--- config.mk ---
export PLATFORM = asap7
export DESIGN_NAME = serial_add_ctrl
export DESIGN_NICKNAME = d
export VERILOG_FILES = /design/src/rtl/serial_add_pkg.sv /design/src/rtl/serial_add_ctrl_full_adder.sv /design/src/rtl/serial_add_ctrl.sv
export SDC_FILE = /design/constraint.sdc
export NUM_CORES = 1
export LEC_CHECK = 0
export ABC_AREA = 0
export BUFFER_PORTS_ARGS = -buffer_cell BUFx4_ASAP7_75t_R
export CAP_MARGIN = 0
export CORE_MARGIN = 1
export CORE_UTILIZATION = 45
export CORNER = BC
export DETAILED_ROUTE_END_ITERATION = 10
export PLACE_DENSITY = 0.77
export SYNTH_ARGS = -nofsm -noshare
export SYNTH_HDL_FRONTEND = slang
export SYNTH_SLANG_ARGS = --single-unit
--- constraint.sdc ---
# times in ps, capacitances in fF
create_clock -name clk -period 256 [get_ports clk]
set_input_delay 0 -clock clk [delete_from_list [all_inputs] [get_ports clk]]
set_output_delay 0 -clock clk [all_outputs]
set_load 1 [all_outputs]
--- src/rtl/serial_add_pkg.sv ---
// Shared FSM encodings and default operand width for the bit-serial adder.
package serial_add_pkg;

    localparam int unsigned DefaultWidth = 8;

    typedef enum logic [1:0] {
        StIdle = 2'd0,
        StRun  = 2'd1,
        StDone = 2'd2
    } state_e;

endpackage

--- src/rtl/serial_add_ctrl_full_adder.sv ---
// Single-bit full adder shared by the serial datapath.
module Full_Adder (
    input  logic a_i,
    input  logic b_i,
    input  logic c_i,
    output logic s_o,
    output logic c_o
);

    assign s_o = a_i ^ b_i ^ c_i;
    assign c_o = (a_i & b_i) | (c_i & (a_i ^ b_i));

endmodule

--- src/rtl/serial_add_ctrl.sv ---
// Bit-serial add/subtract controller: LSB-first, one bit per clock through one full adder.
module serial_add_ctrl
    import serial_add_pkg::*;
#(
    parameter int unsigned WIDTH = DefaultWidth
) (
    input  logic             clk,
    input  logic             rst_n,
    input  logic             start,
    input  logic             sub,
    input  logic [WIDTH-1:0] a,
    input  logic [WIDTH-1:0] b,
    input  logic             cin,
    output logic             ready,
    output logic             busy,
    output logic             done,
    output logic [WIDTH-1:0] sum,
    output logic             cout,
    output logic             ovf
);

    localparam int unsigned CntW = $clog2(WIDTH + 1);

    state_e            state_q, state_d;
    logic [CntW-1:0]   cnt_q, cnt_d;
    logic              carry_q, carry_d;
    logic              cmsb_q, cmsb_d;
    logic [WIDTH-1:0]  opa_q, opa_d;
    logic [WIDTH-1:0]  opb_q, opb_d;
    logic [WIDTH-1:0]  res_q, res_d;
    logic [WIDTH-1:0]  sum_q, sum_d;
    logic              cout_q, cout_d;
    logic              ovf_q, ovf_d;

    logic fa_s, fa_c;

    Full_Adder u_fa (
        .a_i (opa_q[0]),
        .b_i (opb_q[0]),
        .c_i (carry_q),
        .s_o (fa_s),
        .c_o (fa_c)
    );

    always_comb begin
        state_d = state_q;
        cnt_d   = cnt_q;
        carry_d = carry_q;
        cmsb_d  = cmsb_q;
        opa_d   = opa_q;
        opb_d   = opb_q;
        res_d   = res_q;
        sum_d   = sum_q;
        cout_d  = cout_q;
        ovf_d   = ovf_q;

        case (state_q)
            StIdle: begin
                if (start) begin
                    state_d = StRun;
                    opa_d   = a;
                    opb_d   = sub ? ~b : b;
                    carry_d = sub ? 1'b1 : cin;
                    cnt_d   = '0;
                end
            end
            StRun: begin
                // Counter saturates at WIDTH: that final RUN cycle only publishes the result.
                if (cnt_q == CntW'(WIDTH)) begin
                    state_d = StDone;
                    sum_d   = res_q;
                    cout_d  = carry_q;
                    ovf_d   = carry_q ^ cmsb_q;
                end else begin
                    opa_d   = opa_q >> 1;
                    opb_d   = opb_q >> 1;
                    res_d   = {fa_s, res_q[WIDTH-1:1]};
                    carry_d = fa_c;
                    cnt_d   = cnt_q + CntW'(1);
                    if (cnt_q == CntW'(WIDTH - 1)) begin
                        cmsb_d = carry_q;
                    end
                end
            end
            StDone: begin
                state_d = StIdle;
            end
            default: begin
                state_d = StIdle;
            end
        endcase
    end

    always_ff @(posedge clk) begin
        if (!rst_n) begin
            state_q <= StIdle;
            cnt_q   <= '0;
            carry_q <= 1'b0;
            cmsb_q  <= 1'b0;
            opa_q   <= '0;
            opb_q   <= '0;
            res_q   <= '0;
            sum_q   <= '0;
            cout_q  <= 1'b0;
            ovf_q   <= 1'b0;
        end else begin
            state_q <= state_d;
            cnt_q   <= cnt_d;
            carry_q <= carry_d;
            cmsb_q  <= cmsb_d;
            opa_q   <= opa_d;
            opb_q   <= opb_d;
            res_q   <= res_d;
            sum_q   <= sum_d;
            cout_q  <= cout_d;
            ovf_q   <= ovf_d;
        end
    end

    assign ready = (state_q == StIdle);
    assign busy  = (state_q == StRun);
    assign done  = (state_q == StDone);
    assign sum   = sum_q;
    assign cout  = cout_q;
    assign ovf   = ovf_q;

endmodule
--- asap7_excerpts/config.mk ---
# Some lines of asap7/config.mk
# The design's config.mk overrides what is set with ?=.
export DONT_USE_CELLS          = *x1p*_ASAP7* *xp*_ASAP7*
export DONT_USE_CELLS          += SDF* ICG*
export IO_PLACER_H             ?= M4
export IO_PLACER_V             ?= M5
export MIN_ROUTING_LAYER       ?= M2
export MIN_CLK_ROUTING_LAYER   ?= M4
export MAX_ROUTING_LAYER       ?= M7
--- asap7_excerpts/tech.lef ---
# Some lines of asap7/lef/asap7_tech_1x_201209.lef
LAYER M1
  TYPE ROUTING ;
  DIRECTION VERTICAL ;
  PITCH 0.036 ;
  WIDTH 0.018 ;
END M1
LAYER M2
  TYPE ROUTING ;
  DIRECTION HORIZONTAL ;
  WIDTH 0.018 ;
  PITCH 0.045 0.036 ;
END M2
LAYER M3
  TYPE ROUTING ;
  DIRECTION VERTICAL ;
  PITCH 0.036 ;
  WIDTH 0.018 ;
END M3
LAYER M4
  TYPE ROUTING ;
  DIRECTION HORIZONTAL ;
  PITCH 0.048 ;
  WIDTH 0.024 ;
END M4
LAYER M5
  TYPE ROUTING ;
  DIRECTION VERTICAL ;
  PITCH 0.048 ;
  WIDTH 0.024 ;
END M5
LAYER M6
  TYPE ROUTING ;
  DIRECTION HORIZONTAL ;
  PITCH 0.064 ;
  WIDTH 0.032 ;
END M6
LAYER M7
  TYPE ROUTING ;
  DIRECTION VERTICAL ;
  PITCH 0.064 ;
  WIDTH 0.032 ;
  TYPE ROUTING ;
  DIRECTION VERTICAL ;
END M7
# Some lines of asap7/lef/asap7sc7p5t_28_R_1x_220121a.lef
SITE asap7sc7p5t
  CLASS CORE ;
  SIZE 0.054 BY 0.270 ;
END asap7sc7p5t
--- asap7_excerpts/setRC.tcl ---
# Some lines of asap7/setRC.tcl
# kohm/um and fF/um, for estimates until the routed wires are extracted.
set_layer_rc -layer M2 -resistance 4.62311E-02 -capacitance 1.84542E-01
set_layer_rc -layer M3 -resistance 3.63251E-02 -capacitance 1.53955E-01
set_layer_rc -layer M4 -resistance 2.03083E-02 -capacitance 1.89434E-01
set_layer_rc -layer M5 -resistance 1.93005E-02 -capacitance 1.71593E-01
set_layer_rc -layer M6 -resistance 1.18619E-02 -capacitance 1.76146E-01
set_layer_rc -layer M7 -resistance 1.25311E-02 -capacitance 1.47030E-01
set_wire_rc -signal -resistance 3.23151E-02 -capacitance 1.73323E-01
set_wire_rc -clock -resistance 5.13971E-02 -capacitance 1.44549E-01
--- asap7_excerpts/cells.lib ---
/* An excerpt, not the whole library; the values are those that the flow read. Cells: for some kinds
   of gate, the type with the most instances after synthesis of the first run. It also covers part
   of the worst setup path after layout of the first run. Some of that path's arcs have their delay
   table, with only the index points near the path's slews and loads. The other tables are samples,
   cut to their first index points. All files have the units and conditions of the first. Everything
   else is left out. */
/* asap7/lib/NLDM/asap7sc7p5t_INVBUF_RVT_FF_nldm_220122.lib.gz */
library (asap7sc7p5t_INVBUF_RVT_FF_nldm_211120) {
  delay_model : table_lookup;
  capacitive_load_unit (1,ff);
  leakage_power_unit : "1pW";
  time_unit : "1ps";
  voltage_unit : "1V";
  nom_temperature : 0;
  nom_voltage : 0.77;
  operating_conditions (PVT_0P77V_0C) {
    process : 1;
    temperature : 0;
    voltage : 0.77;
  }
  lu_table_template (delay_template_7x7_x1) {
    variable_1 : input_net_transition;
    variable_2 : total_output_net_capacitance;
  }
  cell (BUFx4_ASAP7_75t_R) {
    area : 0.10206;
    pin (Y) {
      direction : output;
      function : "A";
      timing () {
        related_pin : "A";
        timing_sense : positive_unate;
        timing_type : combinational;
        cell_fall (delay_template_7x7_x1) {
          index_1 ("40, 80, 160");
          index_2 ("2.88, 5.76");
          values ( \
            "30.1347, 32.7855", \
            "38.9961, 41.8456", \
            "51.3636, 54.4924" \
          );
        }
      }
    }
    pin (A) {
      direction : input;
      capacitance : 0.581966;
      rise_capacitance : 0.581966;
      fall_capacitance : 0.581489;
    }
  }
  cell (INVx1_ASAP7_75t_R) {
    area : 0.04374;
    leakage_power () {
      value : 32.6162;
    }
    pin (Y) {
      direction : output;
      function : "!A";
      timing () {
        related_pin : "A";
        timing_sense : negative_unate;
        timing_type : combinational;
        cell_fall (delay_template_7x7_x1) {
          index_1 ("40, 80");
          index_2 ("5.76, 11.52, 23.04");
          values ( \
            "27.2499, 40.9069, 67.4718", \
            "35.6269, 53.035, 80.1167" \
          );
        }
      }
    }
    pin (A) {
      direction : input;
      capacitance : 0.683716;
      rise_capacitance : 0.683678;
      fall_capacitance : 0.683716;
    }
  }
}
/* asap7/lib/NLDM/asap7sc7p5t_OA_RVT_FF_nldm_211120.lib.gz */
library (asap7sc7p5t_OA_RVT_FF_nldm_211120) {
  cell (OA211x2_ASAP7_75t_R) {
    area : 0.11664;
    leakage_power () {
      value : 109.87;
    }
    pin (Y) {
      direction : output;
      function : "(A1 * B * C) + (A2 * B * C)";
    }
    pin (A1) {
      direction : input;
      capacitance : 0.541166;
      rise_capacitance : 0.536639;
      fall_capacitance : 0.541166;
    }
    pin (A2) {
      direction : input;
      capacitance : 0.570419;
      rise_capacitance : 0.570067;
      fall_capacitance : 0.570419;
    }
    pin (B) {
      direction : input;
      capacitance : 0.437017;
      rise_capacitance : 0.437017;
      fall_capacitance : 0.430291;
    }
    pin (C) {
      direction : input;
      capacitance : 0.447261;
      rise_capacitance : 0.447261;
      fall_capacitance : 0.439142;
    }
  }
}
/* asap7/lib/NLDM/asap7sc7p5t_SIMPLE_RVT_FF_nldm_211120.lib.gz */
library (asap7sc7p5t_SIMPLE_RVT_FF_nldm_250407) {
  lu_table_template (delay_template_7x7) {
    variable_1 : input_net_transition;
    variable_2 : total_output_net_capacitance;
  }
  cell (NAND2x1_ASAP7_75t_R) {
    area : 0.08748;
    cell_leakage_power : 73.0228;
    leakage_power () {
      value : 73.0228;
    }
    pin (Y) {
      direction : output;
      function : "(!A) + (!B)";
    }
    pin (A) {
      direction : input;
      capacitance : 1.07898;
      rise_capacitance : 1.07898;
      fall_capacitance : 1.04531;
    }
    pin (B) {
      direction : input;
      capacitance : 1.08055;
      rise_capacitance : 1.07894;
      fall_capacitance : 1.08055;
    }
  }
  cell (NAND2x2_ASAP7_75t_R) {
    area : 0.1458;
    pin (Y) {
      direction : output;
      function : "(!A) + (!B)";
      timing () {
        related_pin : "B";
        timing_sense : negative_unate;
        timing_type : combinational;
        cell_rise (delay_template_7x7) {
          index_1 ("20, 40, 80");
          index_2 ("5.76, 11.52, 23.04");
          values ( \
            "17.418, 25.23, 40.6147", \
            "22.9483, 32.1045, 47.5638", \
            "30.8732, 42.9056, 61.3501" \
          );
        }
      }
    }
    pin (A) {
      direction : input;
      capacitance : 2.09909;
      rise_capacitance : 2.09909;
      fall_capacitance : 2.03619;
    }
    pin (B) {
      direction : input;
      capacitance : 2.22176;
      rise_capacitance : 2.21795;
      fall_capacitance : 2.22176;
    }
  }
  cell (OR3x1_ASAP7_75t_R) {
    area : 0.08748;
    cell_leakage_power : 72.8067;
    leakage_power () {
      value : 72.8067;
    }
    pin (Y) {
      direction : output;
      function : "(A) + (B) + (C)";
    }
    pin (A) {
      direction : input;
      capacitance : 0.653695;
      rise_capacitance : 0.653695;
      fall_capacitance : 0.652467;
    }
    pin (B) {
      direction : input;
      capacitance : 0.613187;
      rise_capacitance : 0.60146;
      fall_capacitance : 0.613187;
    }
    pin (C) {
      direction : input;
      capacitance : 0.646268;
      rise_capacitance : 0.633163;
      fall_capacitance : 0.646268;
    }
  }
}
/* asap7/lib/NLDM/asap7sc7p5t_SEQ_RVT_FF_nldm_220123.lib */
library (asap7sc7p5t_SEQ_RVT_FF_nldm_220123) {
  lu_table_template (delay_template_7x7) {
    variable_1 : input_net_transition;
    variable_2 : total_output_net_capacitance;
  }
  power_lut_template (passive_power_template_7x1) {
    variable_1 : input_transition_time;
  }
  cell (DFFHQNx1_ASAP7_75t_R) {
    area : 0.2916;
    leakage_power () {
      value : 150.698;
    }
    pin (QN) {
      direction : output;
      function : "IQN";
      timing () {
        related_pin : "CLK";
        timing_sense : non_unate;
        timing_type : rising_edge;
        cell_fall (delay_template_7x7) {
          index_1 ("20, 40, 80");
          index_2 ("2.88, 5.76, 11.52");
          values ( \
            "45.8049, 54.6668, 69.46", \
            "49.7248, 58.5865, 73.3693", \
            "54.8955, 63.7651, 78.5317" \
          );
        }
      }
    }
    pin (CLK) {
      direction : input;
      capacitance : 0.52201;
      rise_capacitance : 0.517449;
      fall_capacitance : 0.52201;
      internal_power () {
        when : "(!D * !QN)";
        fall_power (passive_power_template_7x1) {
          index_1 ("5, 10, 20");
          values ( \
            "0.729938, 0.724046, 0.718802" \
          );
        }
      }
    }
    pin (D) {
      direction : input;
      capacitance : 0.62135;
      rise_capacitance : 0.62135;
      fall_capacitance : 0.619256;
    }
    ff (IQN,IQNN) {
      clocked_on : "CLK";
      next_state : "!D";
    }
  }
}
# Word level (Yosys, flattened, before mapping)
# Cells that the tools add are included.
[totals] regBits=42 latch_bits=0 ram_bits=0 mem_bits_ro=0 input_bits=21 word_cells=50 mem_count=0
[op_classes] add_sub_neg=1 n_mul=0 div_mod_pow=0 order_cmp=0 n_eq_ne=7 n_shift=0 n_mux=17 n_bitwise=8 n_reduce_logical=7
[op_table] cell="$mux W8" n=5
[op_table] cell="$pmux W8 S2" n=2
[op_table] cell="$mux W4" n=2
[op_table] cell="$not A8 Y8" n=1
[op_table] cell="$pmux W4 S2" n=1
[op_table] cell="$reduce_and A2 Y1" n=3
[op_table] cell="$reduce_and A3 Y1" n=2
[op_table] cell="$add A4 B1 Y4 const B" n=1
[op_table] cell="$eq A4 B3 Y1 const B" n=1
[op_table] cell="$eq A4 B4 Y1 const B" n=1
[op_table] cell="$mux W2" n=2
[op_table] cell="$ne A2 B2 Y1 const B" n=2
[op_table] cell="$pmux W2 S2" n=1
[op_table] cell="$mux W1" n=3
[op_table] cell="$xor A1 B1 Y1" n=3
[op_table] cell="$and A1 B1 Y1" n=2
[op_table] cell="$eq A2 B1 Y1 const B" n=1
[op_table] cell="$eq A2 B2 Y1 const B" n=1
[op_table] cell="$logic_not A2 Y1" n=1
[op_table] cell="$ne A2 B1 Y1 const B" n=1
[op_table] cell="$pmux W1 S2" n=1
[op_table] cell="$reduce_bool A2 Y1" n=1
[op_table] cell="$not A1 Y1" n=1
[op_table] cell="$or A1 B1 Y1" n=1

# Depth between registers and ports, before layout
# Gate-level depths: netlist of the first run.
[logic_depth] depth_word=5 depth_mapped=6

# By module
# Synthesis of the first run repeated with hierarchy kept, for this count alone.
[unflattened] cells_unflattened=261 area_unflattened_um2=32.892
[by_module_without_submodules] mod="serial_add_ctrl" instances=1 cells_each=258 area_per_inst_um2=32.543
[by_module_without_submodules] mod="Full_Adder" instances=1 cells_each=3 area_per_inst_um2=0.350

# Least setup slack after synthesis of the first run
# OpenSTA, ideal clock, no wires.
[synth_path] path_type="register to register" start="register state_q[0]" end="register cout_q (netlist: cout)" setup_time_ps=15.2 t_arrival_ps=154.5 t_required_ps=240.8 path_slack_ps=86.3 path_stages_with_launch=6 n_path_buf=2 cell_sequence="DFFHQNx1 > BUFx2 > OR5x1 > BUFx6f > NAND2x1 > OA211x2"
[synth_between] elab_chain_cells=2
[synth_lines] element="start: declaration" line_no="serial_add_ctrl.sv:24" rtl="state_e state_q, state_d;"
[synth_lines] element="start signal: assignment" line_no="serial_add_ctrl.sv:96" rtl="state_q <= StIdle;"
[synth_lines] element="start signal: assignment" line_no="serial_add_ctrl.sv:107" rtl="state_q <= state_d;"
[synth_lines] element="$eq A2 B1 Y1" line_no="serial_add_ctrl.sv:57" rtl="case (state_q)"
[synth_lines] element="$reduce_and A2 Y1 (no source line)"
[synth_lines] element="end signal: assignment" line_no="serial_add_ctrl.sv:115" rtl="cout_q <= cout_d;"
[synth_lines] element="end: declaration" line_no="serial_add_ctrl.sv:32" rtl="logic cout_q, cout_d;"
# Every way passes these cells.
# A chain may end at the register's enable or synchronous reset.

# Final worst setup path of the first run
[layout_path] start="register state_q[1]" end="output busy"
[layout_between] elab_chain_cells=1
[layout_lines] element="$eq A2 B1 Y1" line_no="serial_add_ctrl.sv:121" rtl="assign busy = (state_q == StRun);"
[layout_lines] element="end: declaration" line_no="serial_add_ctrl.sv:15" rtl="output logic busy,"
# Every way passes these cells.

# The excerpt's cells in the synthesized netlist of the first run
[synth_cells_by_type] cell_type="OA211x2" n=46 area_um2=5.365
[synth_cells_by_type] cell_type="INVx1" n=43 area_um2=1.881
[synth_cells_by_type] cell_type="DFFHQNx1" n=42 area_um2=12.247
[synth_cells_by_type] cell_type="OR3x1" n=16 area_um2=1.400
[synth_cells_by_type] cell_type="NAND2x1" n=12 area_um2=1.050
[synth_cells_by_type] cell_type="NAND2x2" n=2 area_um2=0.292
[synth_cells_by_type] cell_type="other types (23)" n=96 area_um2=10.381
[synth_cells_by_type] cell_type="all cells" n=257 area_um2=32.615

# Slew, load and delay along the final worst setup path of the first run
# With extracted wires. A load is pins plus wire; the timer also models wire resistance, so a delay can differ from the table's value at that load.
[layout_launch] path_type="register to output" launch_clock_arrival_ps=39.6
[layout_arcs] cell_type="DFFHQNx1" arc="CLK to QN" edges="rise to fall" input_wire_delay_ps=0.0 in_slew_ps=28.2 load_cap_fF=9.77 arc_delay_ps=66.2
[layout_arcs] cell_type="NAND2x2" arc="B to Y" edges="fall to rise" input_wire_delay_ps=0.7 in_slew_ps=60.3 load_cap_fF=16.48 arc_delay_ps=44.1
[layout_arcs] cell_type="INVx1" arc="A to Y" edges="rise to fall" input_wire_delay_ps=1.8 in_slew_ps=63.8 load_cap_fF=8.70 arc_delay_ps=39.4
[layout_arcs] cell_type="BUFx4" arc="A to Y" edges="fall to fall" input_wire_delay_ps=2.1 in_slew_ps=58.7 load_cap_fF=1.12 arc_delay_ps=32.6
[layout_capture] t_arrival_ps=226.6 t_required_ps=256.0 path_slack_ps=29.4

==> results of run 1 <==
## cells by family after synthesis
group	after synthesis
and+or+nand+nor	55
xor gates and xnor gates	9
buffers and inverters	65
AOI/OAI and AO/OA	85
DFF	42
adders and majority gates	1
## path summary, 6_finish.rpt
path	slack (ps)	cells past startpoint	from	end
setup / recovery	29	3	state_q[1]$_SDFFE_PN0P_	busy
hold / removal	5	5	a[0]	opa_q[0]$_SDFFE_PN0P_
setup reg to reg	52	4	state_q[1]$_SDFFE_PN0P_	opa_q[1]$_SDFFE_PN0P_
hold reg to reg	51	2	opa_q[6]$_SDFFE_PN0P_	opa_q[6]$_SDFFE_PN0P_
## registers in the layout (all words and copies together), names as in the netlist, 2 cells and up
signal   cells
res_q        8
cnt_q        4
sum          8
state_q      2
opb_q        8
opa_q        8
## metrics by stage
step	cell area, um2	power (W)	hold WS (ps)	setup slack (ps)	util
after CTS	38.35	0.0005512	4.282	29.73	0.5404
final	38.35	0.0005479	4.872	29.39	0.5404
after global routing	38.35	0.0005647	4.337	18.98	0.5404
after floorplan	32.62	0.0003895	8.887	86.33	-
after global placement	36.48	0.0004054	28.12	54.99	0.5141
after detailed placement	36.48	0.0004064	28.09	52.00	0.5141
## critical path, stage by stage, from the launching register on
cell,delay [ps]
DFFHQNx1,66
NAND2x2,44
INVx1,39
BUFx4,33
## metal layers
metal  track usage  routed length [um]
M2          0.1338                 212
M3          0.1248                 254
M4         0.02461                  52
M5         0.02218                  16
M6               0                   0
M7               0                   0
## where the power goes
group,switching [W],internal (W),total (W),leakage (nW)
clock,0.0000848,0.0000615,0.000146,0.571
sequential,0.00000698,0.000269,0.000276,6.84
combinational,0.0000546,0.0000713,0.000126,17.4
total,0.000146,0.000401,0.000548,24.8
## area by class of cell
class	instances	share of cell area
multi-input cells	150	0.4308
clock buffers	7	0.01749
inverters	45	0.05247
well taps	62	0.04715
clock inverters	1	0.002662
repair buffers	54	0.1300
flip-flops and latches	42	0.3194
## placed cells by master, fill, tap and decap left out
master,instances
FAx1,1
XOR2x2,9
BUFx3,6
OR3x1,16
BUFx4,33
AND2x2,11
INVx1,43
AOI21x1,1
OR4x1,1
NOR2x2,1
OR2x2,1
INVx3,1
OR5x1,1
OA21x2,11
NOR2x1,1
AND4x1,2
OAI21x1,2
AO21x1,10
INVx5,1
AO21x2,8
NAND2x2,2
DFFHQNx1,42
OA211x2,46
AND2x4,1
NAND2x1,12
INVx2,1
BUFx12,1
AND3x1,6
BUFx2,21
AOI211x1,7
## repair_timing
action,4_1_cts,5_1_grt
setup buffers,0,0
endpoints found under the setup margin,0,0
hold buffers,15,0
hold endpoints to repair,11,0
==> impl_results.html, run 1 <==
<table>
<tr><th>Metric</th><th>Value</th></tr>
<tr><th colspan="2">Outcome</th></tr>
<tr><td>Result of the run</td><td>completed</td></tr>
<tr><th colspan="2">Synth</th></tr>
<tr><td>Synthesis Warnings</td><td>1</td></tr>
<tr><td>Dominant combinational cell family by area after synthesis</td><td>compound AO/OA/AOI/OAI gates</td></tr>
<tr><td>Library cell with the largest summed area after synthesis</td><td>DFFHQNx1</td></tr>
<tr><td>Register bit total from synthesis</td><td>42</td></tr>
<tr><td>Syn Nets</td><td>279</td></tr>
<tr><td>Sequential-to-total area share from yosys stat</td><td>0.3755</td></tr>
<tr><td>Share of the synthesized area in compound gates (AO/OA/AOI/OAI)</td><td>0.2991</td></tr>
<tr><td>Async set-or-reset flop fraction in the synthesized netlist</td><td>0</td></tr>
<tr><td>Most used standard cells in the synthesized netlist</td><td>46 x OA211x2, 43 x INVx1, 42 x DFFHQNx1, 16 x OR3x1</td></tr>
<tr><td>Mean Syn Cell Area</td><td>0.1269 um2</td></tr>
<tr><td>Count leader, synth</td><td>OA211x2</td></tr>
<tr><td>Cells after synthesis</td><td>about 260</td></tr>
<tr><td>Portion of synthesized cell area occupied by the leading cell type</td><td>0.3755</td></tr>
<tr><td>Post-synthesis share of cell area spent on full adders, half adders and majority gates</td><td>0.006258</td></tr>
<tr><td>Post-synth design cell area</td><td>between 30 and 40 um2</td></tr>
<tr><td>Flip-flop cell with the highest count after synthesis</td><td>DFFHQNx1</td></tr>
<tr><td>Post-synthesis share of cell area spent on xor and xnor gates</td><td>0.04426</td></tr>
<tr><td>Simple-gate portion of the synthesized area</td><td>0.1569</td></tr>
<tr><td>Main area contributors after synthesis</td><td>DFFHQNx1 38%, OA211x2 16%, INVx1 5.8%</td></tr>
<tr><td>Distinct cells, synth</td><td>29</td></tr>
<tr><th colspan="2">Critical path</th></tr>
<tr><td>Data required time at the worst endpoint</td><td>roughly 260 ps</td></tr>
<tr><td>Data arrival time at the worst-slack endpoint</td><td>227 ps</td></tr>
<tr><td>Critical path type</td><td>register to output port</td></tr>
<tr><td>Biggest fanout along the worst timing path</td><td>22</td></tr>
<tr><td>Worst Setup Start Kind</td><td>register</td></tr>
<tr><td>Element type at the critical path end</td><td>output port</td></tr>
<tr><th colspan="2">Routing</th></tr>
<tr><td>Routed wire length</td><td>between 500 and 600 um</td></tr>
<tr><td>Residual DRC count</td><td>0</td></tr>
<tr><td>Number of vias in the routed layout</td><td>about 2,300</td></tr>
<tr><td>DRT iter0 DRCs</td><td>approximately 110</td></tr>
<tr><td>Count of TritonRoute iterations in the first routing pass</td><td>4</td></tr>
<tr><td>Number of nets with antenna violations after routing</td><td>0</td></tr>
<tr><td>DR WL/cell</td><td>between 1 and 1.5 um</td></tr>
<tr><td>Ratio of routed vias to standard cells</td><td>approximately 6.4</td></tr>
<tr><th colspan="2">Cells and area</th></tr>
<tr><td>Total inserted antenna cells</td><td>0</td></tr>
<tr><td>Area added between synthesis and finish</td><td>17.57%</td></tr>
<tr><td>Post-layout instance count excluding filler cells</td><td>~360</td></tr>
<tr><td>Number of filler cells placed in the layout</td><td>382</td></tr>
<tr><td>Final #Nets</td><td>320</td></tr>
<tr><td>Fraction of final layout cells sized beyond drive strength 1</td><td>0.5151</td></tr>
<tr><td>Area occupied by multi-input gates</td><td>roughly 17 um2</td></tr>
<tr><td>Register cell area after layout</td><td>between 10 and 15 um2</td></tr>
<tr><th colspan="2">Clocking</th></tr>
<tr><td>CTS max path bufs</td><td>2</td></tr>
<tr><td>Cell at the root of the clock tree</td><td>BUFx2</td></tr>
<tr><td>Clock insertion delay at the later pin of the skew report</td><td>a little over 40 ps</td></tr>
<tr><td>Number of buffers added by the clock tree synthesis step</td><td>5</td></tr>
<tr><td>H-tree Lvls</td><td>2</td></tr>
<tr><td>Clock slew at the register clock pins of the worst setup and hold paths</td><td>~29 ps</td></tr>
<tr><td>Post-cts resize count</td><td>0</td></tr>
<tr><td>TritonCTS sink count</td><td>between 40 and 50</td></tr>
<tr><td>CTS tree</td><td>built</td></tr>
<tr><th colspan="2">Floorplanning</th></tr>
<tr><td>Die extent in y</td><td>about 11 um</td></tr>
<tr><td>Area of the die</td><td>~110 um2</td></tr>
<tr><td>Starting utilization of the core area</td><td>0.4596</td></tr>
<tr><td>I/O pin count</td><td>34</td></tr>
<tr><td>Die outline width</td><td>around 11 um</td></tr>
<tr><td>Core region area</td><td>70.96 um2</td></tr>
<tr><td>FP Rows</td><td>31</td></tr>
<tr><th colspan="2">Timing</th></tr>
<tr><td>Final Skew</td><td>3.172 ps</td></tr>
<tr><td>Setup-failing EPs final</td><td>0</td></tr>
<tr><td>Number of max-slew violations in the final report</td><td>0</td></tr>
<tr><td>Final critical-path share of the clock period</td><td>0.8852</td></tr>
<tr><td>Maximum clock frequency</td><td>4413 MHz</td></tr>
<tr><td>Slew at the pin closest to its max-slew limit</td><td>between 90 and 100 ps</td></tr>
<tr><td>Aggregate negative setup slack</td><td>0 ps</td></tr>
<tr><td>Post-route minimum period</td><td>approximately 230 ps</td></tr>
<tr><td>Final number of hold-violating endpoints</td><td>0</td></tr>
<tr><td>RSZ-0062 raised after global routing</td><td>no</td></tr>
<tr><td>Worst max-slew margin expressed relative to the limit</td><td>0.6963</td></tr>
<tr><th colspan="2">Global route</th></tr>
<tr><td>GR Util All Layers</td><td>0.06264</td></tr>
<tr><td>Via count of the first global-routing pass</td><td>2,202</td></tr>
<tr><td>Total global routing overflow</td><td>0</td></tr>
<tr><td>Maximum number of pins on one net before global-route repair</td><td>45</td></tr>
<tr><td>Global-route wire length before repair</td><td>about 900 um</td></tr>
<tr><th colspan="2">Place</th></tr>
<tr><td>Number of placed instances with taps included</td><td>338</td></tr>
<tr><td>Post-DP HPWL</td><td>365.4 um</td></tr>
<tr><td>Last weighted congestion value of the routability-driven placer</td><td>0.4975</td></tr>
<tr><td>Buffers on Ports</td><td>33</td></tr>
<tr><th colspan="2">Power and ir drop</th></tr>
<tr><td>Highest ir drop seen on vdd</td><td>approximately 3.2 mV</td></tr>
<tr><td>Power density over cell area</td><td>14,290 nW/um2</td></tr>
<tr><td>Leakage power of the design</td><td>~25 nW</td></tr>
<tr><th colspan="2">Worst hold path</th></tr>
<tr><td>Worst min-delay path category</td><td>primary input to register</td></tr>
<tr><th colspan="2">Job</th></tr>
<tr><td>Maximum capacitance violations</td><td>0</td></tr>
</table>
(Power assumes the default switching activity.)
==> run 2: changes to the inputs <==
- RECOVER_POWER: unset -> 100
- SYNTH_HIERARCHICAL: unset -> 1
- SYNTH_MINIMUM_KEEP_SIZE: unset -> 0
- clock period: 256 -> 250 ps (I/O delays scaled with it)
==> run 2 against run 1 <==
Compared with the run above:
- wire length down 0.19%
- cell count increased by 0.28%
- count of clock-buffer cells in the layout did not move
- critical path type is now register to register
- worst setup slack lost 1.0 ps
- critical path depth grew 2
- area after synthesis is 0.85% higher
==> impl_results.html, run 2 <==
<table>
<tr><th>Metric</th><th>Value</th></tr>
<tr><th colspan="2">Place</th></tr>
<tr><td>Pre-CTS setup slack</td><td>about 50 ps</td></tr>
<tr><td>Post-DP HPWL</td><td>~380 um</td></tr>
<tr><td>Last weighted congestion value of the routability-driven placer</td><td>about 0.50</td></tr>
<tr><td>Number of placed instances with taps included</td><td>342</td></tr>
<tr><td>Buffers on Ports</td><td>33</td></tr>
<tr><th colspan="2">Power and ir drop</th></tr>
<tr><td>Total chip power</td><td>between 0.0005 and 0.0006 W</td></tr>
<tr><td>Power density over cell area</td><td>between 15,000 and 20,000 nW/um2</td></tr>
<tr><td>Leakage power of the design</td><td>between 20 and 25 nW</td></tr>
<tr><td>Highest ir drop seen on vdd</td><td>about 3.4 mV</td></tr>
<tr><th colspan="2">Floorplanning</th></tr>
<tr><td>Starting utilization of the core area</td><td>0.4635</td></tr>
<tr><td>Die outline width</td><td>10.55 um</td></tr>
<tr><td>Core region area</td><td>just over 70 um2</td></tr>
<tr><td>FP Rows</td><td>31</td></tr>
<tr><td>Area of the die</td><td>roughly 110 um2</td></tr>
<tr><td>Die extent in y</td><td>10.55 um</td></tr>
<tr><td>I/O pin count</td><td>34</td></tr>
<tr><th colspan="2">Clocking</th></tr>
<tr><td>TritonCTS sink count</td><td>42</td></tr>
<tr><td>Post-CTS Setup Inserts</td><td>0</td></tr>
<tr><td>H-tree Lvls</td><td>2</td></tr>
<tr><td>Clock insertion delay at the later pin of the skew report</td><td>about 41 ps</td></tr>
<tr><td>Clock slew at the register clock pins of the worst setup and hold paths</td><td>about 32 ps</td></tr>
<tr><td>CTS tree</td><td>built</td></tr>
<tr><td>CTS max path bufs</td><td>2</td></tr>
<tr><td>Post-cts resize count</td><td>0</td></tr>
<tr><td>Cell at the root of the clock tree</td><td>BUFx2</td></tr>
<tr><td>Number of buffers added by the clock tree synthesis step</td><td>5</td></tr>
<tr><th colspan="2">Cells and area</th></tr>
<tr><td>Commonest cells after routing, fill and taps aside</td><td>45 x OA211x2, 42 x INVx1, 42 x DFFHQNx1</td></tr>
<tr><td>Area added between synthesis and finish</td><td>17.69%</td></tr>
<tr><td>Final #Nets</td><td>roughly 320</td></tr>
<tr><td>Fraction of final layout cells sized beyond drive strength 1</td><td>0.4933</td></tr>
<tr><td>Total inserted antenna cells</td><td>0</td></tr>
<tr><td>Commonest non-fill, non-tap cell in the layout</td><td>OA211x2</td></tr>
<tr><td>Post-layout instance count excluding filler cells</td><td>around 360</td></tr>
<tr><td>Utilization of the core after routing</td><td>0.5455</td></tr>
<tr><th colspan="2">Synth</th></tr>
<tr><td>Library cell with the largest summed area after synthesis</td><td>DFFHQNx1</td></tr>
<tr><td>Cells after synthesis</td><td>roughly 260</td></tr>
<tr><td>Sequential-to-total area share from yosys stat</td><td>0.3723</td></tr>
<tr><td>Mean Syn Cell Area</td><td>~0.13 um2</td></tr>
<tr><td>Synthesis Warnings</td><td>33</td></tr>
<tr><td>Register bit total from synthesis</td><td>42</td></tr>
<tr><td>Main area contributors after synthesis</td><td>DFFHQNx1 37%, OA211x2 16%, INVx1 5.5%</td></tr>
<tr><td>Count leader, synth</td><td>OA211x2</td></tr>
<tr><td>Most used standard cells in the synthesized netlist</td><td>45 x OA211x2, 42 x DFFHQNx1, 41 x INVx1, 17 x OR3x1</td></tr>
<tr><td>Syn Nets</td><td>about 280</td></tr>
<tr><td>Flip-flop cell with the highest count after synthesis</td><td>DFFHQNx1</td></tr>
<tr><td>Portion of synthesized cell area occupied by the leading cell type</td><td>0.3723</td></tr>
<tr><td>Post-synth design cell area</td><td>32.89 um2</td></tr>
<tr><td>Async set-or-reset flop fraction in the synthesized netlist</td><td>0</td></tr>
<tr><td>Distinct cells, synth</td><td>28</td></tr>
<tr><th colspan="2">Timing</th></tr>
<tr><td>Worst max-slew margin expressed relative to the limit</td><td>0.6904</td></tr>
<tr><td>Final Skew</td><td>~4.8 ps</td></tr>
<tr><td>Post-route minimum period</td><td>221.7 ps</td></tr>
<tr><td>Final critical-path share of the clock period</td><td>0.8866</td></tr>
<tr><td>Post-layout worst setup margin</td><td>around 28 ps</td></tr>
<tr><td>Aggregate negative setup slack</td><td>0 ps</td></tr>
<tr><td>Maximum clock frequency</td><td>between 4000 and 5000 MHz</td></tr>
<tr><td>RSZ-0062 raised after global routing</td><td>no</td></tr>
<tr><td>Final number of hold-violating endpoints</td><td>0</td></tr>
<tr><td>Setup-failing EPs final</td><td>0</td></tr>
<tr><td>Slew at the pin closest to its max-slew limit</td><td>99.08 ps</td></tr>
<tr><td>Number of max-slew violations in the final report</td><td>0</td></tr>
<tr><th colspan="2">Routing</th></tr>
<tr><td>Ratio of routed vias to standard cells</td><td>~6.3</td></tr>
<tr><td>Count of TritonRoute iterations in the first routing pass</td><td>4</td></tr>
<tr><td>Sum of M4 wire segment lengths after detailed routing</td><td>42 um</td></tr>
<tr><td>M2 layer wirelength in the final routing</td><td>approximately 210 um</td></tr>
<tr><td>DRT iter0 DRCs</td><td>86</td></tr>
<tr><td>Number of nets with antenna violations after routing</td><td>0</td></tr>
<tr><td>Number of vias in the routed layout</td><td>between 2,000 and 2,500</td></tr>
<tr><td>DR WL/cell</td><td>roughly 1.5 um</td></tr>
<tr><td>Residual DRC count</td><td>0</td></tr>
<tr><td>Routed wire length</td><td>535 um</td></tr>
<tr><td>Total M3 wirelength after detailed routing</td><td>between 200 and 300 um</td></tr>
<tr><th colspan="2">Global route</th></tr>
<tr><td>Maximum number of pins on one net before global-route repair</td><td>44</td></tr>
<tr><td>Global-route wire length before repair</td><td>about 890 um</td></tr>
<tr><td>Total global routing overflow</td><td>0</td></tr>
<tr><td>Via count of the first global-routing pass</td><td>about 2,200</td></tr>
<tr><td>GR Util All Layers</td><td>0.06064</td></tr>
<tr><th colspan="2">Critical path</th></tr>
<tr><td>Biggest fanout along the worst timing path</td><td>25</td></tr>
<tr><td>Data required time at the worst endpoint</td><td>between 200 and 300 ps</td></tr>
<tr><td>Data arrival time at the worst-slack endpoint</td><td>approximately 260 ps</td></tr>
<tr><td>Register-to-Register Path Depth</td><td>5</td></tr>
<tr><td>Element type at the critical path end</td><td>register</td></tr>
<tr><td>Critical path type</td><td>register to register</td></tr>
<tr><td>Worst Setup Start Kind</td><td>register</td></tr>
<tr><th colspan="2">Job</th></tr>
<tr><td>Maximum capacitance violations</td><td>0</td></tr>
<tr><th colspan="2">Worst hold path</th></tr>
<tr><td>Worst hold stages</td><td>5</td></tr>
<tr><td>Worst min-delay path category</td><td>primary input to register</td></tr>
<tr><th colspan="2">Outcome</th></tr>
<tr><td>Result of the run</td><td>completed</td></tr>
</table>
[run 2: path summary, 6_finish.rpt]
path                                start                    end  slack [ps]
hold reg to reg     opa_q[3]$_SDFFE_PN0P_  opa_q[3]$_SDFFE_PN0P_          51
hold / removal                       a[1]  opa_q[1]$_SDFFE_PN0P_           3
setup reg to reg  state_q[0]$_SDFFE_PN0P_  res_q[2]$_SDFFE_PN0P_          28
setup / recovery  state_q[0]$_SDFFE_PN0P_  res_q[2]$_SDFFE_PN0P_          28
[run 2: logic make-up after synthesis]
family | share of synthesized area
adders and majority gates | 0.006206
and+or+nand+nor | 0.1574
buffers and inverters | 0.1175
xor gates and xnor gates | 0.04388
AOI/OAI and AO/OA | 0.3027
DFF | 0.3723
[run 2: layout make-up]
| cell class | instances | area [um2] |
|---|---|---|
| fillers | 406 | 32.25 |
| clock inverters | 1 | 0.3208 |
| clock buffers | 7 | 0.8311 |
| inverters | 44 | 1.983 |
| flip-flops and latches | 42 | 12.25 |
| multi-input cells | 154 | 16.66 |
| well taps | 62 | 1.808 |
| repair buffers | 52 | 4.855 |
[run 2: routing by layer]
layer / track usage / part of all wire
M5: 0.01558 / 0.019
M7: 0 / 0
M4: 0.02556 / 0.079
M3: 0.1267 / 0.51
M6: 0 / 0
M2: 0.1259 / 0.39
[run 2: report_power, final]
part	internal (W)	switching (W)
combinational	0.0000737	0.0000577
sequential	0.000275	0.00000720
clock	0.0000859	0.0000912
total	0.000435	0.000156
[run 2: timing repair]
| item | in CTS | in global routing |
|---|---|---|
| endpoints found under the hold margin | 11 | 0 |
| endpoints found under the setup margin | 0 | 0 |
| hold buffers | 12 | 0 |
[run 2: metrics by stage]
step                      hold WS [ps]  area [um2]
after global placement           28.13       36.93
after global routing             3.312       38.71
after floorplan                  8.886       32.89
after CTS                        3.672       38.96
final                            3.473       38.71
after detailed placement         28.17       36.93
[run 2: critical path, cell delays in order (launching register included)]
cell and delay, ps:
DFFHQNx1 43, INVx1 11, NAND2x1 44, BUFx2 50, NOR2x1 36, OA211x2 32
==> run 3: changes to the inputs <==
- PLACE_DENSITY: 0.77 -> 0.8
- clock period: 250 -> 190 ps (I/O delays scaled with it)
==> run 3 against run 2 <==
Compared with the run above:
- core utilization grew 1.5 points
- cell count grew 1.7%
- via count is 3.0% higher
- die area unchanged
- sequential power increased by 32%
- maximum frequency is 22% higher
- cell area increased by 2.7%
- largest cell class unchanged
- worst hold slack got worse by 0.39 ps
- critical path type unchanged
- count of clock-buffer cells in the layout stayed put
- highest routed layer unchanged
==> impl_results.html, run 3 (same netlist as run 2, synthesis figures left out) <==
<table>
<tr><th>Metric</th><th>Value</th></tr>
<tr><th colspan="2">Global route</th></tr>
<tr><td>Via count of the first global-routing pass</td><td>2,274</td></tr>
<tr><td>Maximum number of pins on one net before global-route repair</td><td>44</td></tr>
<tr><td>GR Util All Layers</td><td>0.06526</td></tr>
<tr><td>Global-route wire length before repair</td><td>about 950 um</td></tr>
<tr><td>Total global routing overflow</td><td>0</td></tr>
<tr><th colspan="2">Clocking</th></tr>
<tr><td>CTS tree</td><td>built</td></tr>
<tr><td>Clock insertion delay at the later pin of the skew report</td><td>around 42 ps</td></tr>
<tr><td>Clock slew at the register clock pins of the worst setup and hold paths</td><td>between 30 and 40 ps</td></tr>
<tr><td>H-tree Lvls</td><td>2</td></tr>
<tr><td>TritonCTS sink count</td><td>42</td></tr>
<tr><td>Cell at the root of the clock tree</td><td>BUFx2</td></tr>
<tr><td>Number of buffers added by the clock tree synthesis step</td><td>5</td></tr>
<tr><td>CTS max path bufs</td><td>2</td></tr>
<tr><th colspan="2">Timing</th></tr>
<tr><td>Maximum clock frequency</td><td>5514 MHz</td></tr>
<tr><td>Final critical-path share of the clock period</td><td>0.9546</td></tr>
<tr><td>Final number of hold-violating endpoints</td><td>0</td></tr>
<tr><td>Worst max-slew margin expressed relative to the limit</td><td>0.7121</td></tr>
<tr><td>Post-route minimum period</td><td>about 180 ps</td></tr>
<tr><td>Slew at the pin closest to its max-slew limit</td><td>between 90 and 100 ps</td></tr>
<tr><td>Aggregate negative setup slack</td><td>0 ps</td></tr>
<tr><td>Number of max-slew violations in the final report</td><td>0</td></tr>
<tr><td>Post-layout worst setup margin</td><td>approximately 8.6 ps</td></tr>
<tr><td>Setup-failing EPs final</td><td>0</td></tr>
<tr><td>RSZ-0062 raised after global routing</td><td>no</td></tr>
<tr><td>Final Skew</td><td>between 4 and 5 ps</td></tr>
<tr><th colspan="2">Critical path</th></tr>
<tr><td>Register-to-Register Path Depth</td><td>5</td></tr>
<tr><td>Flop-to-flop setup slack</td><td>~8.6 ps</td></tr>
<tr><td>Critical path type</td><td>register to register</td></tr>
<tr><td>Data arrival time at the worst-slack endpoint</td><td>221 ps</td></tr>
<tr><td>Data required time at the worst endpoint</td><td>roughly 230 ps</td></tr>
<tr><td>Worst Setup Start Kind</td><td>register</td></tr>
<tr><td>Capture point of the worst reg-to-reg path</td><td>res_q[5]$_SDFFE_PN0P_</td></tr>
<tr><td>Launch point of the worst reg-to-reg path</td><td>state_q[0]$_SDFFE_PN0P_</td></tr>
<tr><td>Biggest fanout along the worst timing path</td><td>25</td></tr>
<tr><td>Element type at the critical path end</td><td>register</td></tr>
<tr><th colspan="2">Routing</th></tr>
<tr><td>Routed wire length</td><td>559 um</td></tr>
<tr><td>Residual DRC count</td><td>0</td></tr>
<tr><td>DR WL/cell</td><td>roughly 1.5 um</td></tr>
<tr><td>Number of nets with antenna violations after routing</td><td>0</td></tr>
<tr><td>Count of TritonRoute iterations in the first routing pass</td><td>4</td></tr>
<tr><td>Ratio of routed vias to standard cells</td><td>roughly 6.4</td></tr>
<tr><td>DRT iter0 DRCs</td><td>roughly 120</td></tr>
<tr><td>Number of vias in the routed layout</td><td>between 2,000 and 2,500</td></tr>
<tr><th colspan="2">Power and ir drop</th></tr>
<tr><td>Power density over cell area</td><td>around 22,000 nW/um2</td></tr>
<tr><td>Leakage power of the design</td><td>about 26 nW</td></tr>
<tr><td>Highest ir drop seen on vdd</td><td>7.028 mV</td></tr>
<tr><th colspan="2">Job</th></tr>
<tr><td>Maximum capacitance violations</td><td>0</td></tr>
<tr><th colspan="2">Floorplanning</th></tr>
<tr><td>Core region area</td><td>between 70 and 80 um2</td></tr>
<tr><td>I/O pin count</td><td>34</td></tr>
<tr><td>Die extent in y</td><td>between 10 and 15 um</td></tr>
<tr><td>Die outline width</td><td>approximately 11 um</td></tr>
<tr><td>Area of the die</td><td>about 110 um2</td></tr>
<tr><td>Starting utilization of the core area</td><td>0.4635</td></tr>
<tr><td>FP Rows</td><td>31</td></tr>
<tr><th colspan="2">Place</th></tr>
<tr><td>Pre-CTS setup slack</td><td>0.6708 ps</td></tr>
<tr><td>Buffers on Ports</td><td>33</td></tr>
<tr><td>Post-DP HPWL</td><td>~400 um</td></tr>
<tr><td>Last weighted congestion value of the routability-driven placer</td><td>approximately 0.51</td></tr>
<tr><th colspan="2">Cells and area</th></tr>
<tr><td>Area added between synthesis and finish</td><td>20.84%</td></tr>
<tr><td>Commonest cells after routing, fill and taps aside</td><td>45 x OA211x2, 42 x INVx1, 40 x DFFHQNx1</td></tr>
<tr><td>Fraction of final layout cells sized beyond drive strength 1</td><td>0.5098</td></tr>
<tr><td>Total inserted antenna cells</td><td>0</td></tr>
<tr><td>Commonest non-fill, non-tap cell in the layout</td><td>OA211x2</td></tr>
<tr><td>Final #Nets</td><td>about 330</td></tr>
<tr><th colspan="2">Worst hold path</th></tr>
<tr><td>Worst min-delay path startpoint</td><td>a[2]</td></tr>
<tr><td>Worst hold stages</td><td>5</td></tr>
<tr><td>End point of the most critical hold path</td><td>opa_q[2]$_SDFFE_PN0P_</td></tr>
<tr><td>Worst min-delay path category</td><td>primary input to register</td></tr>
<tr><th colspan="2">Outcome</th></tr>
<tr><td>Result of the run</td><td>completed</td></tr>
</table>
[run 3: worst max-delay path, cell delays in order, from the launching register on]
cell,delay (ps)
DFFHQNx2,52
INVx1,12
NAND2x1,18
BUFx3,33
NOR2x1,31
OA211x2,31
[run 3: timing repair]
item,4_1_cts,5_1_grt
setup buffers,0,1
endpoints found under the setup margin,0,11
hold endpoints to repair,11,0
gates resized for setup,0,2
hold buffers,13,0
[run 3: metal layers]
layer,wire [um],global-route usage,up-vias
M7,0,0,-
M6,0,0,0
M5,12,0.01748,0
M4,55,0.02957,14
M3,288,0.1382,113
M2,202,0.1307,1260
M1,-,-,972
[run 3: where the power goes]
part / leakage (nW) / internal, W / switching, W
clock: 1.22 / 0.000182 / 0.000128
sequential: 6.92 / 0.000363 / 0.0000102
combinational: 17.9 / 0.0000990 / 0.0000761
total: 26.0 / 0.000644 / 0.000214
[run 3: worst max path at each step]
stage                            start                    end  slack [ps]  cells after the start
2_1_floorplan  state_q[1]$_SDFFE_PN0P_      cout$_SDFFE_PN0P_          17                      5
3_3_place_gp   state_q[1]$_SDFFE_PN0P_  opb_q[4]$_SDFFE_PN0P_           6                      4
3_5_place_dp   state_q[1]$_SDFFE_PN0P_  opb_q[4]$_SDFFE_PN0P_         0.7                      4
4_1_cts        state_q[1]$_SDFFE_PN0P_                   busy         0.2                      3
5_1_grt        state_q[0]$_SDFFE_PN0P_  res_q[5]$_SDFFE_PN0P_           2                      5
6_report       state_q[0]$_SDFFE_PN0P_  res_q[5]$_SDFFE_PN0P_           9                      5
[run 3: final cells by class]
class                      count  area, um2
timing repair buffer          58      5.453
tap                           62      1.808
clock buffer                   7      1.239
multi-input combinational    154      16.66
clock inverter                 1     0.3208
sequential                    42      12.28
inverter                      44      1.983
fill                         356      31.22
[run 3: through the flow]
| stage | hold slack, ps | cell area [um2] | utilization | total power (W) | instances |
|---|---|---|---|---|---|
| 4_1_cts | 2.638 | 39.79 | 0.5607 | 0.0008599 | 367 |
| 3_5_place_dp | 27.31 | 37.28 | 0.5254 | 0.0005554 | 346 |
| 2_1_floorplan | 8.886 | 32.89 | - | 0.0005304 | 261 |
| 3_3_place_gp | 27.51 | 37.28 | 0.5254 | 0.0005533 | 346 |
| 5_1_grt | 1.673 | 39.75 | 0.5601 | 0.0008791 | 368 |
| 6_report | 3.084 | 39.75 | 0.5601 | 0.0008577 | 368 |
